==> config.mk <==
export PLATFORM = ihp-sg13g2
export DESIGN_NAME = seq_pattern_tx
export DESIGN_NICKNAME = d
export VERILOG_FILES = /design/src/rtl/seq_pattern_tx.sv
export SDC_FILE = /design/constraint.sdc
export NUM_CORES = 1
export LEC_CHECK = 0
export ABC_CLOCK_PERIOD_IN_PS = 1050
export BUFFER_PORTS_ARGS = -buffer_cell sg13g2_buf_2
export CORE_AREA = 20 20 83 86
export DETAILED_ROUTE_END_ITERATION = 6
export DIE_AREA = 0 0 103 106
export GPL_ROUTABILITY_DRIVEN = 1
export GPL_TIMING_DRIVEN = 0
export HOLD_SLACK_MARGIN = 0.15
export SLEW_MARGIN = 20
export SYNTH_ARGS = -nofsm -noshare
export SYNTH_HDL_FRONTEND = slang
export SYNTH_SLANG_ARGS = --single-unit
==> constraint.sdc <==
create_clock -name clk -period 1.05 [get_ports clk]
set_input_delay 0.105 -clock clk [delete_from_list [all_inputs] [get_ports clk]]
set_output_delay 0.105 -clock clk [all_outputs]
set_load 0.05 [all_outputs]
==> src/rtl/seq_pattern_tx.sv <==
// rtl/seq_pattern_tx.sv - serial pattern transmitter with repeat count
// Optional build macro: SEQ_PATTERN_TX_LSB_FIRST_EN selects LSB-first bit order.
module seq_pattern_tx #(
    parameter int WIDTH = 4,
    parameter int CNT_W = 4
) (
    input  logic             clk,
    input  logic             rst,
    input  logic             load_valid,
    output logic             load_ready,
    input  logic [WIDTH-1:0] load_pattern,
    input  logic [CNT_W-1:0] load_repeat,
    output logic             out,
    output logic             out_valid,
    output logic             last,
    output logic             busy
);

    localparam int BW = $clog2(WIDTH);

    typedef enum logic {
        IDLE,
        SEND
    } state_t;

    state_t           state;
    state_t           state_next;
    logic [WIDTH-1:0] shreg;
    logic [WIDTH-1:0] pat;
    logic [CNT_W-1:0] rep;
    logic [BW-1:0]    bit_cnt;
    logic             wrap;
    logic             take;
    logic             cur_bit;
    logic [WIDTH-1:0] shreg_shifted;

    assign wrap = (bit_cnt == BW'(WIDTH - 1));
    assign take = load_valid && load_ready;

`ifdef SEQ_PATTERN_TX_LSB_FIRST_EN
    assign cur_bit       = shreg[0];
    assign shreg_shifted = {1'b0, shreg[WIDTH-1:1]};
`else
    assign cur_bit       = shreg[WIDTH-1];
    assign shreg_shifted = {shreg[WIDTH-2:0], 1'b0};
`endif

    always_ff @(posedge clk) begin
        if (rst) begin
            state <= IDLE;
        end else begin
            state <= state_next;
        end
    end

    // load_valid is tested directly here rather than through take, so the
    // ready/next-state decode stays free of a combinational self-loop.
    always_comb begin
        state_next = state;
        load_ready = 1'b0;
        case (state)
            IDLE: begin
                load_ready = !rst;
                if (load_valid && !rst) begin
                    state_next = SEND;
                end
            end
            SEND: begin
                if (wrap && (rep == '0)) begin
                    state_next = IDLE;
                end
            end
            default: state_next = IDLE;
        endcase
    end

    always_ff @(posedge clk) begin
        if (rst) begin
            shreg   <= '0;
            pat     <= '0;
            rep     <= '0;
            bit_cnt <= '0;
        end else begin
            case (state)
                IDLE: begin
                    if (take) begin
                        shreg   <= load_pattern;
                        pat     <= load_pattern;
                        rep     <= load_repeat;
                        bit_cnt <= '0;
                    end
                end
                SEND: begin
                    if (wrap) begin
                        bit_cnt <= '0;
                        // Reload on the wrap edge so repetitions run back-to-back.
                        if (rep != '0) begin
                            rep   <= rep - CNT_W'(1);
                            shreg <= pat;
                        end else begin
                            shreg <= shreg_shifted;
                        end
                    end else begin
                        bit_cnt <= bit_cnt + BW'(1);
                        shreg   <= shreg_shifted;
                    end
                end
                default: ;
            endcase
        end
    end

    // Outputs decode flops only; no input reaches them combinationally.
    assign out_valid = (state == SEND);
    assign busy      = (state == SEND);
    assign out       = out_valid && cur_bit;
    assign last      = out_valid && (rep == '0) && wrap;

endmodule
==> metrics.md, run 1 <==
| Metric | Value |
|---|---|
| Longest Clk Path Bufs | 2 |
| Element type at the critical path start | register |
| Antenna violations before repair | 0 |
| Total gr overflow | 0 |
| Measured slew at the worst slew-check pin | around 0.17 ns |
| Length of routed Metal4 wiring | 36 um |
| Endpoint kind of the worst setup timing path | primary output |
| DR DRC count | 0 |
| Largest net degree at the start of global routing | 9 |
| Result of the run | completed |
| Die Area | 0.01092 sq mm |
| Register bit count reported by yosys | 15 |
| Leakage component of the power | ~120 nW |
| DR top layer | Metal4 |
| Syn avg cell area | around 16 sq um |
| Normalized max-slew margin | roughly 93% |
| Share of the clock period used by the worst path | 98.17% |
| CTS H-Tree Depth | 2 |
| VDD IR max | 0.003312 V |
| TritonCTS clock tree | done |
| Starting DRT DRC Count | 40 |
| Wire length of the first global-routing pass | between 4000 and 5000 um |
| Average wire per standard cell | between 15 and 20 um |
| Routed Metal2 length | ~1700 um |
| Crit path max fanout | 8 |
| Tapcells inserted | 0 |
| Via count normalized by instance count | around 5.3 |
| TritonCTS buffer count | 5 |
| I/O pin count | 16 |
| Final Critical Period | 1.031 ns |
| Worst setup path category | reg2out |
| Total of max-cap violations | 0 |
| Fraction of layout cells with a size suffix above 1 | 22.76% |
| Width of the die | 103 um |
| Synthesis warning total | 1 |
| Tot GR Track Use | 4.200% |
| Fraction of the yosys area taken by sequential cells | approximately 47% |
| Final setup violation count | 0 |
| Required time of the critical path | between 0.9 and 1 ns |
| Routed wire length on Metal3 | between 1000 and 1500 um |
| Setup repair after global routing missed its margin | yes |
| Vias after detailed routing | ~770 |
| Hold Violations, Final | 0 |
| Total wire length after detailed routing | between 2000 and 3000 um |
| Buffer type at the clock tree root | sg13g2_buf_2 |
| Core occupancy in the finished layout | between 50% and 60% |
| Nets | ~160 |
| Vertical die dimension | 106 um |
| Upper clock frequency limit | 970.2 MHz |
| Mapped Area | between 0.0015 and 0.002 sq mm |
| Number of global-route vias before repair | roughly 810 |
| Number of cells produced by synthesis | 100 |
| Power per Cell Area | 603.3 mW/mm^2 |
| Data arrival time of the worst path | roughly 0.93 ns |
| Pins over their fanout limit | 0 |
| Quantity of I/O buffers inserted on ports | 13 |
| Detailed Place HPWL | about 2200 um |
| Diodes inserted | 0 |
| Number of pins exceeding their max-slew limit in the final report | 0 |
| Worst hold slack | between 0.15 and 0.2 ns |
| Core Region | between 0.003 and 0.004 sq mm |
| Area overhead of the layout relative to synthesis | 30.33% |
| Path category of the worst min-delay check | in2reg |
| Final Wtd Congestion | slightly below 0.5 |
| Initial Util | a little over two fifths |
| Pre-antenna DRT Iters | 4 |
| Residual antenna-violating net count after detailed routing | 0 |
| Skew final | between 0.003 and 0.004 ns |
| Total clock sinks | 15 |
| Distinct cells, synth | 23 |
| Clock slew at the register clock pins of the worst setup and hold paths | about 0.050 ns |
| Row count | 16 |
| Clock latency reported for the late side of the worst-skew pair | between 0.15 and 0.2 ns |
-- worst max-delay path, stage by stage, from the launching register on --
cell	delay (ns)
sg13g2_dfrbpq_2	0.20
sg13g2_or4_1	0.20
sg13g2_buf_4	0.09
sg13g2_buf_8	0.08
sg13g2_nor2b_2	0.07
sg13g2_buf_8	0.10
-- timing repair --
| action | CTS | global route |
|---|---|---|
| gates cloned | 0 | 0 |
| setup endpoints to repair | 8 | 6 |
| hold buffers | 4 | 0 |
| pin swaps | 2 | 1 |
| gates resized for setup | 7 | 3 |
| setup buffers | 1 | 2 |
| endpoints found under the hold margin | 9 | 0 |
-- sequential cells by signal, summed over array words and instances, names as in the netlist --
signal / count
bit_cnt: 2
busy: 1
pat: 4
rep: 4
shreg: 4
-- where the power goes --
group	switching, mW	total, mW	internal (mW)
logic	0.0961	0.193	0.0969
registers	0.0117	0.820	0.808
clock network	0.127	0.224	0.0968
total	0.235	1.24	1.00
-- kinds of logic (layout without fill, tap and decap cells) --
family | Yosys count | in the layout | synth area share (%)
buffers and inverters | 13 | 44 | 9.459
AOI/OAI and AO/OA | 27 | 27 | 16.26
DFF | 15 | 15 | 46.72
other | 1 | 15 | 0.4614
and+or+nand+nor | 42 | 42 | 24.80
muxes | 2 | 2 | 2.307
-- cell usage after synthesis, drive strengths merged --
cell / number / area share, %
or4: 1 / 0.92
nor3: 8 / 4.6
nand2b: 2 / 1.2
o21ai: 6 / 3.5
tiehi: 1 / 0.46
nand2: 6 / 2.8
nor2b: 2 / 1.2
nand4: 1 / 0.69
nand3b: 1 / 0.81
mux2: 2 / 2.3
a22oi: 3 / 2.1
nor2: 11 / 5.3
or3: 1 / 0.81
and3: 6 / 4.8
and2: 3 / 1.7
buf: 8 / 7.7
inv: 5 / 1.7
dfrbpq: 15 / 47
a21oi: 18 / 11
-- per-stage QoR --
| stage | setup TNS, ns | power (mW) | setup WS, ns | instances | instance area [sq um] |
|---|---|---|---|---|---|
| after global placement | -0.1218 | 0.9835 | -0.04264 | 127 | 1809 |
| after floorplan | -0.4520 | 0.9454 | -0.1420 | 114 | 1691 |
| after CTS | -0.001655 | 1.244 | -0.0009600 | 143 | 2019 |
| after detailed placement | -0.06100 | 0.9928 | -0.02649 | 132 | 1845 |
| final | 0 | 1.237 | 0.01926 | 145 | 2050 |
| after global routing | -0.04872 | 1.294 | -0.03984 | 145 | 2050 |
-- final timing paths --
path	start	end	slack [ns]	cells past startpoint
worst max-delay path	rep[1]	last	0.02	5
worst min-delay path	load_pattern[1]	pat[1]	0.17	4
worst max register to register	rep[1]	rep[0]	0.05	6
worst min register to register	pat[0]	pat[0]	0.31	2
-- layer usage --
metal   GRT usage, %  vias up
Metal1             -      428
Metal2         11.49      331
Metal3         6.122        8
Metal4             0        0
Metal5             0        -
-- layout by cell type (no fill, tap or decap) --
| cell | instances |
|---|---|
| sg13g2_a21oi_2 | 1 |
| sg13g2_dlygate4sd3_1 | 4 |
| sg13g2_nor2_1 | 10 |
| sg13g2_nand3b_1 | 1 |
| sg13g2_and3_1 | 6 |
| sg13g2_dfrbpq_1 | 12 |
| sg13g2_buf_4 | 1 |
| sg13g2_a21oi_1 | 17 |
| sg13g2_nand2b_1 | 2 |
| sg13g2_buf_8 | 8 |
| sg13g2_and2_1 | 2 |
| sg13g2_buf_2 | 17 |
| sg13g2_buf_1 | 8 |
| sg13g2_and2_2 | 1 |
| sg13g2_nand2_1 | 6 |
| sg13g2_a22oi_1 | 3 |
| sg13g2_o21ai_1 | 6 |
| sg13g2_nor2b_2 | 1 |
| sg13g2_mux2_1 | 2 |
| sg13g2_nand4_1 | 1 |
| sg13g2_tiehi | 15 |
| sg13g2_nor2_2 | 1 |
| sg13g2_dfrbpq_2 | 3 |
| sg13g2_inv_1 | 6 |
| sg13g2_or3_1 | 1 |
| sg13g2_nor3_1 | 8 |
| sg13g2_nor2b_1 | 1 |
| sg13g2_or4_1 | 1 |
-- cell type report --
class | count | area [sq um]
fill | 235 | 1724
sequential | 15 | 740.3
multi-input combinational | 71 | 687.7
timing repair buffer | 25 | 304.8
buffer | 8 | 130.6
tie | 15 | 108.9
clock buffer | 5 | 45.36
inverter | 5 | 27.22
clock inverter | 1 | 5.443
(Power assumes the default switching activity.)
==> inputs of run 2 (changes only) <==
Settings changed: SETUP_SLACK_MARGIN set to 0.02.
==> run 2 against run 1 <==
Against the previous run:
- die area unchanged
- flip-flop and latch count unchanged
- hold slack worse by 0.011 ns
- design area up 0.35%
- first-iteration DRC count down 28%
- cell count unchanged
- non-clock buffer count unchanged
- via count up 0.91%
- clock skew up 0.0039 ns
- critical endpoint unchanged
- largest power group unchanged
==> metrics.md, run 2 (synthesized netlist as in run 1, its figures left out) <==
| Metric | Value |
|---|---|
| Longest Clk Path Bufs | 2 |
| Leading cell types in the layout, fill and taps excluded | sg13g2_a21oi_1, sg13g2_buf_2, sg13g2_tiehi |
| Total of max-cap violations | 0 |
| Crit path max fanout | 8 |
| Cell type of the slowest stage on the worst timing path | sg13g2_dfrbpq_2 |
| P_int | between 1 and 1.5 mW |
| VDD IR max | 0.006254 V |
| Share of power burned in the clock network | around a fifth |
| Die Area | roughly 0.011 sq mm |
| Tot GR Track Use | roughly 4% |
| Endpoint kind of the worst setup timing path | primary output |
| I/O pin count | 16 |
| Largest net degree at the start of global routing | 9 |
| Gate power share | 15.8% |
| DR DRC count | 0 |
| Area post-placement | around 0.0019 sq mm |
| Vias after detailed routing | 774 |
| Share of the clock period used by the worst path | a little over nine tenths |
| Routed wire length on Metal3 | between 1000 and 1500 um |
| Clock slew at the register clock pins of the worst setup and hold paths | 0.06 ns |
| Core occupancy in the finished layout | a little over half |
| Average wire per standard cell | 20.59 um |
| Switching power | between 0.2 and 0.25 mW |
| Routed Metal2 length | 1684 um |
| Result of the run | completed |
| Measured slew at the worst slew-check pin | ~0.16 ns |
| Sequential power share | approximately two thirds |
| Quantity of I/O buffers inserted on ports | 13 |
| Pins over their fanout limit | 0 |
| Minimum setup slack after placement | -0.04708 ns |
| TritonCTS buffer count | 5 |
| Width of the die | 103 um |
| CTS H-Tree Depth | 2 |
| Path category of the worst min-delay check | in2reg |
| Worst setup path category | reg2out |
| Final Wtd Congestion | roughly 0.5 |
| Starting DRT DRC Count | 29 |
| Diodes inserted | 0 |
| Required time of the critical path | between 0.9 and 1 ns |
| Sw Share | 19.89% |
| Final-layout setup total negative slack | 0 ns |
| Residual antenna-violating net count after detailed routing | 0 |
| Critical Path Most Common Cell | sg13g2_buf_8 |
| Core Region | about 0.0038 sq mm |
| Row count | 16 |
| Power per Cell Area | a little over 600 mW/mm^2 |
| Hold Violations, Final | 0 |
| Fraction of layout cells with a size suffix above 1 | 24.14% |
| Detailed Place HPWL | 2242 um |
| Total gr overflow | 0 |
| Setup repair after global routing missed its margin | yes |
| Number of global-route vias before repair | around 770 |
| Upper clock frequency limit | slightly below 1000 MHz |
| Leakage component of the power | between 100 and 150 nW |
| Skew final | roughly 0.0076 ns |
| Nets | about 160 |
| Via count normalized by instance count | ~5.3 |
| Post-route standard cell area excluding fillers | roughly 0.0021 sq mm |
| Wire length of the first global-routing pass | 4701 um |
| Antenna violations before repair | 0 |
| Clock latency reported for the late side of the worst-skew pair | 0.19 ns |
| Length of routed Metal4 wiring | 70 um |
| Pre-antenna DRT Iters | 4 |
| Total clock sinks | 15 |
| Total design power | roughly 1.3 mW |
| Data arrival time of the worst path | roughly 0.93 ns |
| Vertical die dimension | between 100 and 150 um |
| Max incr delay on CP | roughly 0.20 ns |
| TritonCTS clock tree | done |
| Minimum setup slack in the final design | 0.01583 ns |
| Largest registers | pat (4), rep (4), shreg (4) |
| Element type at the critical path start | register |
| Cell family with most CP delay | simple AND/OR/NAND/NOR gates |
| Total wire length after detailed routing | between 2000 and 3000 um |
| Fill cell count | ~240 |
| Worst-path cell chain | or4_1 > buf_4 > buf_8 > nor2b_2 > buf_8 |
| Normalized max-slew margin | between 90% and 100% |
| Area overhead of the layout relative to synthesis | 30.80% |
| Number of pins exceeding their max-slew limit in the final report | 0 |
| Initial Util | a little over two fifths |
| Final Critical Period | approximately 1.0 ns |
| Buffer type at the clock tree root | sg13g2_buf_2 |
| Count of buffering cells on the critical path with inverters included | 3 |
| Final setup violation count | 0 |
| Tapcells inserted | 0 |
## run 2: changes by cell type in the layout (fill, tap and decap cells not counted)
cell / delta
sg13g2_nand2_2: +2
sg13g2_nand2_1: -2
## run 2: power by group through the flow
stage	Sequential [mW]	Clock (mW)	Combinational, mW
2_1_floorplan	0.830	0	0.116
3_3_place_gp	0.829	0	0.156
3_5_place_dp	0.829	0	0.165
4_1_cts	0.817	0.242	0.187
5_1_grt	0.817	0.271	0.216
6_report	0.817	0.236	0.198
## run 2: per-layer routing
metal   vias up  track usage [%]  part of all wire [%]
Metal3       14            6.155                    41
Metal2      331            11.08                    56
Metal4        0                0                   2.3
Metal5        -                0                     0
Metal1      429                -                     -
## run 2: cell type report
cell class	instances	area [sq um]	share of cell area (%)
multi-input combinational	71	694.9	33.77
timing repair buffer	25	304.8	14.81
clock buffer	5	45.36	2.205
inverter	5	27.22	1.323
clock inverter	1	5.443	0.2646
sequential	15	740.3	35.98
tie	15	108.9	5.291
buffer	8	130.6	6.349
## run 2: repair_timing
action,CTS,global route
endpoints found under the hold margin,9,0
endpoints found under the setup margin,8,5
hold buffers,4,0
gates resized for setup,7,3
setup buffers,3,0
pin swaps,1,2
## run 2: path summary, 6_finish.rpt
kind,cells past startpoint,slack [ns],from,endpoint
worst max register to register,6,0.06,rep[0],rep[0]
worst min-delay path,4,0.16,load_pattern[3],pat[3]
worst max-delay path,5,0.02,rep[0],last
worst min register to register,2,0.31,pat[2],pat[2]
## run 2: worst register-to-register path, delay by kind of cell, from the launching register on
kind                   cells  stage delay [ns]
and+or+nand+nor            1             0.20
DFF                        1             0.20
AOI/OAI and AO/OA          3             0.27
buffers and inverters      2             0.21
## run 2: stage by stage
step / hold slack [ns] / std cells
after floorplan: 0.2082 / 114
after global placement: 0.2293 / 127
after detailed placement: 0.2307 / 132
after CTS: 0.1565 / 145
after global routing: 0.1605 / 145
final: 0.1555 / 145
==> inputs of run 3 (changes only) <==
Settings changed: ABC_AREA set to 1, ABC_CLOCK_PERIOD_IN_PS 1050 to 1300, CTS_CLUSTER_SIZE set to 6.
Clock period 1.05 ns to 1.3 ns, I/O delays scaled along.
==> run 3 against run 2 <==
Against the previous run:
- power is 21% lower
- core utilization shrank 3.9 points
- via count is 4.0% lower
- critical endpoint unchanged
- first-iteration DRC count grew to 2.9 times the previous value
- sequential power is 18% lower
- die area unchanged
- sequential share of layout area grew 2.5 points
- register-to-register slack improved by 0.14 ns
==> metrics.md, run 3 <==
| Metric | Value |
|---|---|
| Upper clock frequency limit | approximately 900 MHz |
| Gate power share | 14.0% |
| Pins over their fanout limit | 0 |
| Total clock sinks | 15 |
| Initial Util | between 30% and 40% |
| Vias after detailed routing | around 740 |
| Clock slew at the register clock pins of the worst setup and hold paths | about 0.040 ns |
| Dominant cell by count in the synthesized netlist | sg13g2_nand2_1 |
| Leakage component of the power | 122.0 nW |
| Die Area | ~0.011 sq mm |
| Largest family of logic cells by synthesized area | simple AND/OR/NAND/NOR gates |
| Number of global-route vias before repair | 783 |
| Endpoint of the most critical register-to-register path | shreg[0] |
| Diodes inserted | 0 |
| Antenna violations before repair | 0 |
| Final Critical Period | 1.110 ns |
| Width of the die | 103 um |
| Fraction of layout cells with a size suffix above 1 | 19.74% |
| Routed wire length on Metal3 | about 1100 um |
| P_int | about 0.8 mW |
| Total of max-cap violations | 0 |
| Detailed Place HPWL | between 2000 and 2500 um |
| Sw Share | about a fifth |
| Switching power | between 0.15 and 0.2 mW |
| Share of the clock period used by the worst path | 85.42% |
| Setup repair after global routing missed its margin | no |
| Share of the synthesized area in compound gates (AO/OA/AOI/OAI) | approximately 14% |
| Number of pins exceeding their max-slew limit in the final report | 0 |
| Setup slack of the most critical reg-to-reg path | 0.20 ns |
| Average wire per standard cell | 18.32 um |
| DR DRC count | 0 |
| Distinct cells, synth | 16 |
| Row count | 16 |
| I/O pin count | 16 |
| Final-layout setup total negative slack | 0 ns |
| Wire length of the first global-routing pass | about 4600 um |
| Most common library cell in the layout ignoring fill and taps | sg13g2_nand2_1 |
| Minimum setup slack in the final design | about 0.19 ns |
| Data arrival time of the worst path | between 0.9 and 1 ns |
| Library cell occupying the most area in the post-synthesis netlist | sg13g2_dfrbpq_1 |
| Path category of the worst min-delay check | in2reg |
| Final Wtd Congestion | approximately 0.47 |
| Total gr overflow | 0 |
| Worst hold slack | 0.1769 ns |
| TritonCTS clock tree | done |
| Simple-Gate Fraction of Synth Area | 28.00% |
| Mapped Area | 0.001497 sq mm |
| Fraction of synthesized cell area taken by the top area cell type | about half |
| Via count normalized by instance count | around 4.9 |
| Xor/xnor share of the synthesized area | ~1.9% |
| Largest registers | pat (4), rep (4), shreg (4) |
| TritonCTS buffer count | 5 |
| Largest net degree at the start of global routing | 9 |
| Clock latency reported for the late side of the worst-skew pair | 0.19 ns |
| Longest Clk Path Bufs | 2 |
| Worst-case reg-to-reg path depth | 8 |
| Nets | 164 |
| Skew final | about 0.0089 ns |
| Result of the run | completed |
| Worst setup path category | reg2out |
| Tot GR Track Use | under 10% |
| Starting DRT DRC Count | 85 |
| Buffer type at the clock tree root | sg13g2_buf_2 |
| Tapcells inserted | 0 |
| Residual antenna-violating net count after detailed routing | 0 |
| Crit path max fanout | 8 |
| First element of the critical path | busy |
| CTS H-Tree Depth | 2 |
| Worst flop-to-flop path startpoint | busy |
| Capturing instance or port of the critical path | last |
| DR top layer | Metal4 |
| Register bit count reported by yosys | 15 |
| Core Region | ~0.0038 sq mm |
| Main flop type after synthesis | sg13g2_dfrbpq_1 |
| Power per Cell Area | roughly 520 mW/mm^2 |
| Endpoint kind of the worst setup timing path | primary output |
| VDD IR max | around 0.0030 V |
| Leading cell types in the layout, fill and taps excluded | sg13g2_nand2_1, sg13g2_buf_2, sg13g2_dfrbpq_1, sg13g2_tiehi, sg13g2_a21oi_1 |
| Measured slew at the worst slew-check pin | 0.1823 ns |
| Area overhead of the layout relative to synthesis | 27.64% |
| Fraction of the yosys area taken by sequential cells | between 40% and 50% |
| Synthesis warning total | 1 |
| Top post-synthesis cells by area | sg13g2_dfrbpq_1, sg13g2_nand2_1, sg13g2_a21oi_1, sg13g2_o21ai_1, sg13g2_nand3_1 |
| Vertical die dimension | about 110 um |
| Sequential power share | slightly below 70% |
| Syn avg cell area | 13.86 sq um |
| Pre-antenna DRT Iters | 4 |
| Final setup violation count | 0 |
| Hold Violations, Final | 0 |
| Normalized max-slew margin | between 90 and 100% |
| Length of routed Metal4 wiring | about 45 um |
| Minimum setup slack after placement | about 0.11 ns |
| Share of power burned in the clock network | a little under a fifth |
| Ranking of synthesized cells by instance count | sg13g2_nand2_1, sg13g2_dfrbpq_1, sg13g2_a21oi_1 |
| Number of cells produced by synthesis | between 100 and 150 |
| Portion of netlist area occupied by mux cells | 0% |
| Element type at the critical path start | register |
| Required time of the critical path | roughly 1.2 ns |
| Total wire length after detailed routing | 2784 um |
| Quantity of I/O buffers inserted on ports | 15 |
| Routed Metal2 length | between 1500 and 2000 um |
## run 3: area by class of cell
type,instances,area (sq um)
Timing Repair Buffer,24,246.8
Clock buffer,5,45.36
Tie cell,15,108.9
Multi-Input combinational cell,77,671.3
Inverter,11,61.69
Clock inverter,1,5.443
Buffer,4,36.29
Sequential cell,15,734.8
Fill cell,242,1863
## run 3: timing repair
action	CTS	global route
endpoints found under the hold margin	4	0
resized for setup	0	2
setup endpoints to repair	0	3
hold buffers	4	0
setup buffers	0	2
## run 3: cell families after synthesis
logic type      after synthesis
other cells                   1
flops                        15
simple gates                 52
compound gates               23
buf+inv                      15
xor+xnor                      2
## run 3: how the worst min path moves through the flow
stage,start,end,depth (start not counted)
2_1_floorplan,load_pattern[1],pat[1],2
3_3_place_gp,shreg[3],shreg[3],2
3_5_place_dp,pat[0],pat[0],2
4_1_cts,rst,pat[3],3
5_1_grt,rst,pat[3],3
6_report,rst,pat[3],3
## run 3: metrics by stage
step	area [sq um]	cells	power (mW)	utilization, %
after CTS	1883	150	0.9907	49.90
after detailed placement	1767	140	0.8020	46.83
after global placement	1745	137	0.7967	46.25
final	1911	152	0.9932	50.63
after floorplan	1609	122	0.7630	-
after global routing	1911	152	1.039	50.63
## run 3: critical path: stages (launching register included)
cell and delay [ns]:
sg13g2_dfrbpq_1 0.27, sg13g2_inv_2 0.06, sg13g2_buf_1 0.16, sg13g2_nor3_2 0.14
sg13g2_buf_2 0.17
## run 3: routing by layer
layer	GRT usage (%)	up-vias
Metal3	5.267	11
Metal1	-	429
Metal2	11.49	303
Metal4	0	0
Metal5	0	-
## run 3: power by group through the flow
stage               clock (mW)  combinational (mW)  sequential (mW)
finish                   0.183               0.139            0.671
global route             0.214               0.153            0.672
CTS                      0.190               0.130            0.671
detailed placement           0               0.122            0.680
global placement             0               0.117            0.679
floorplan                    0              0.0836            0.679
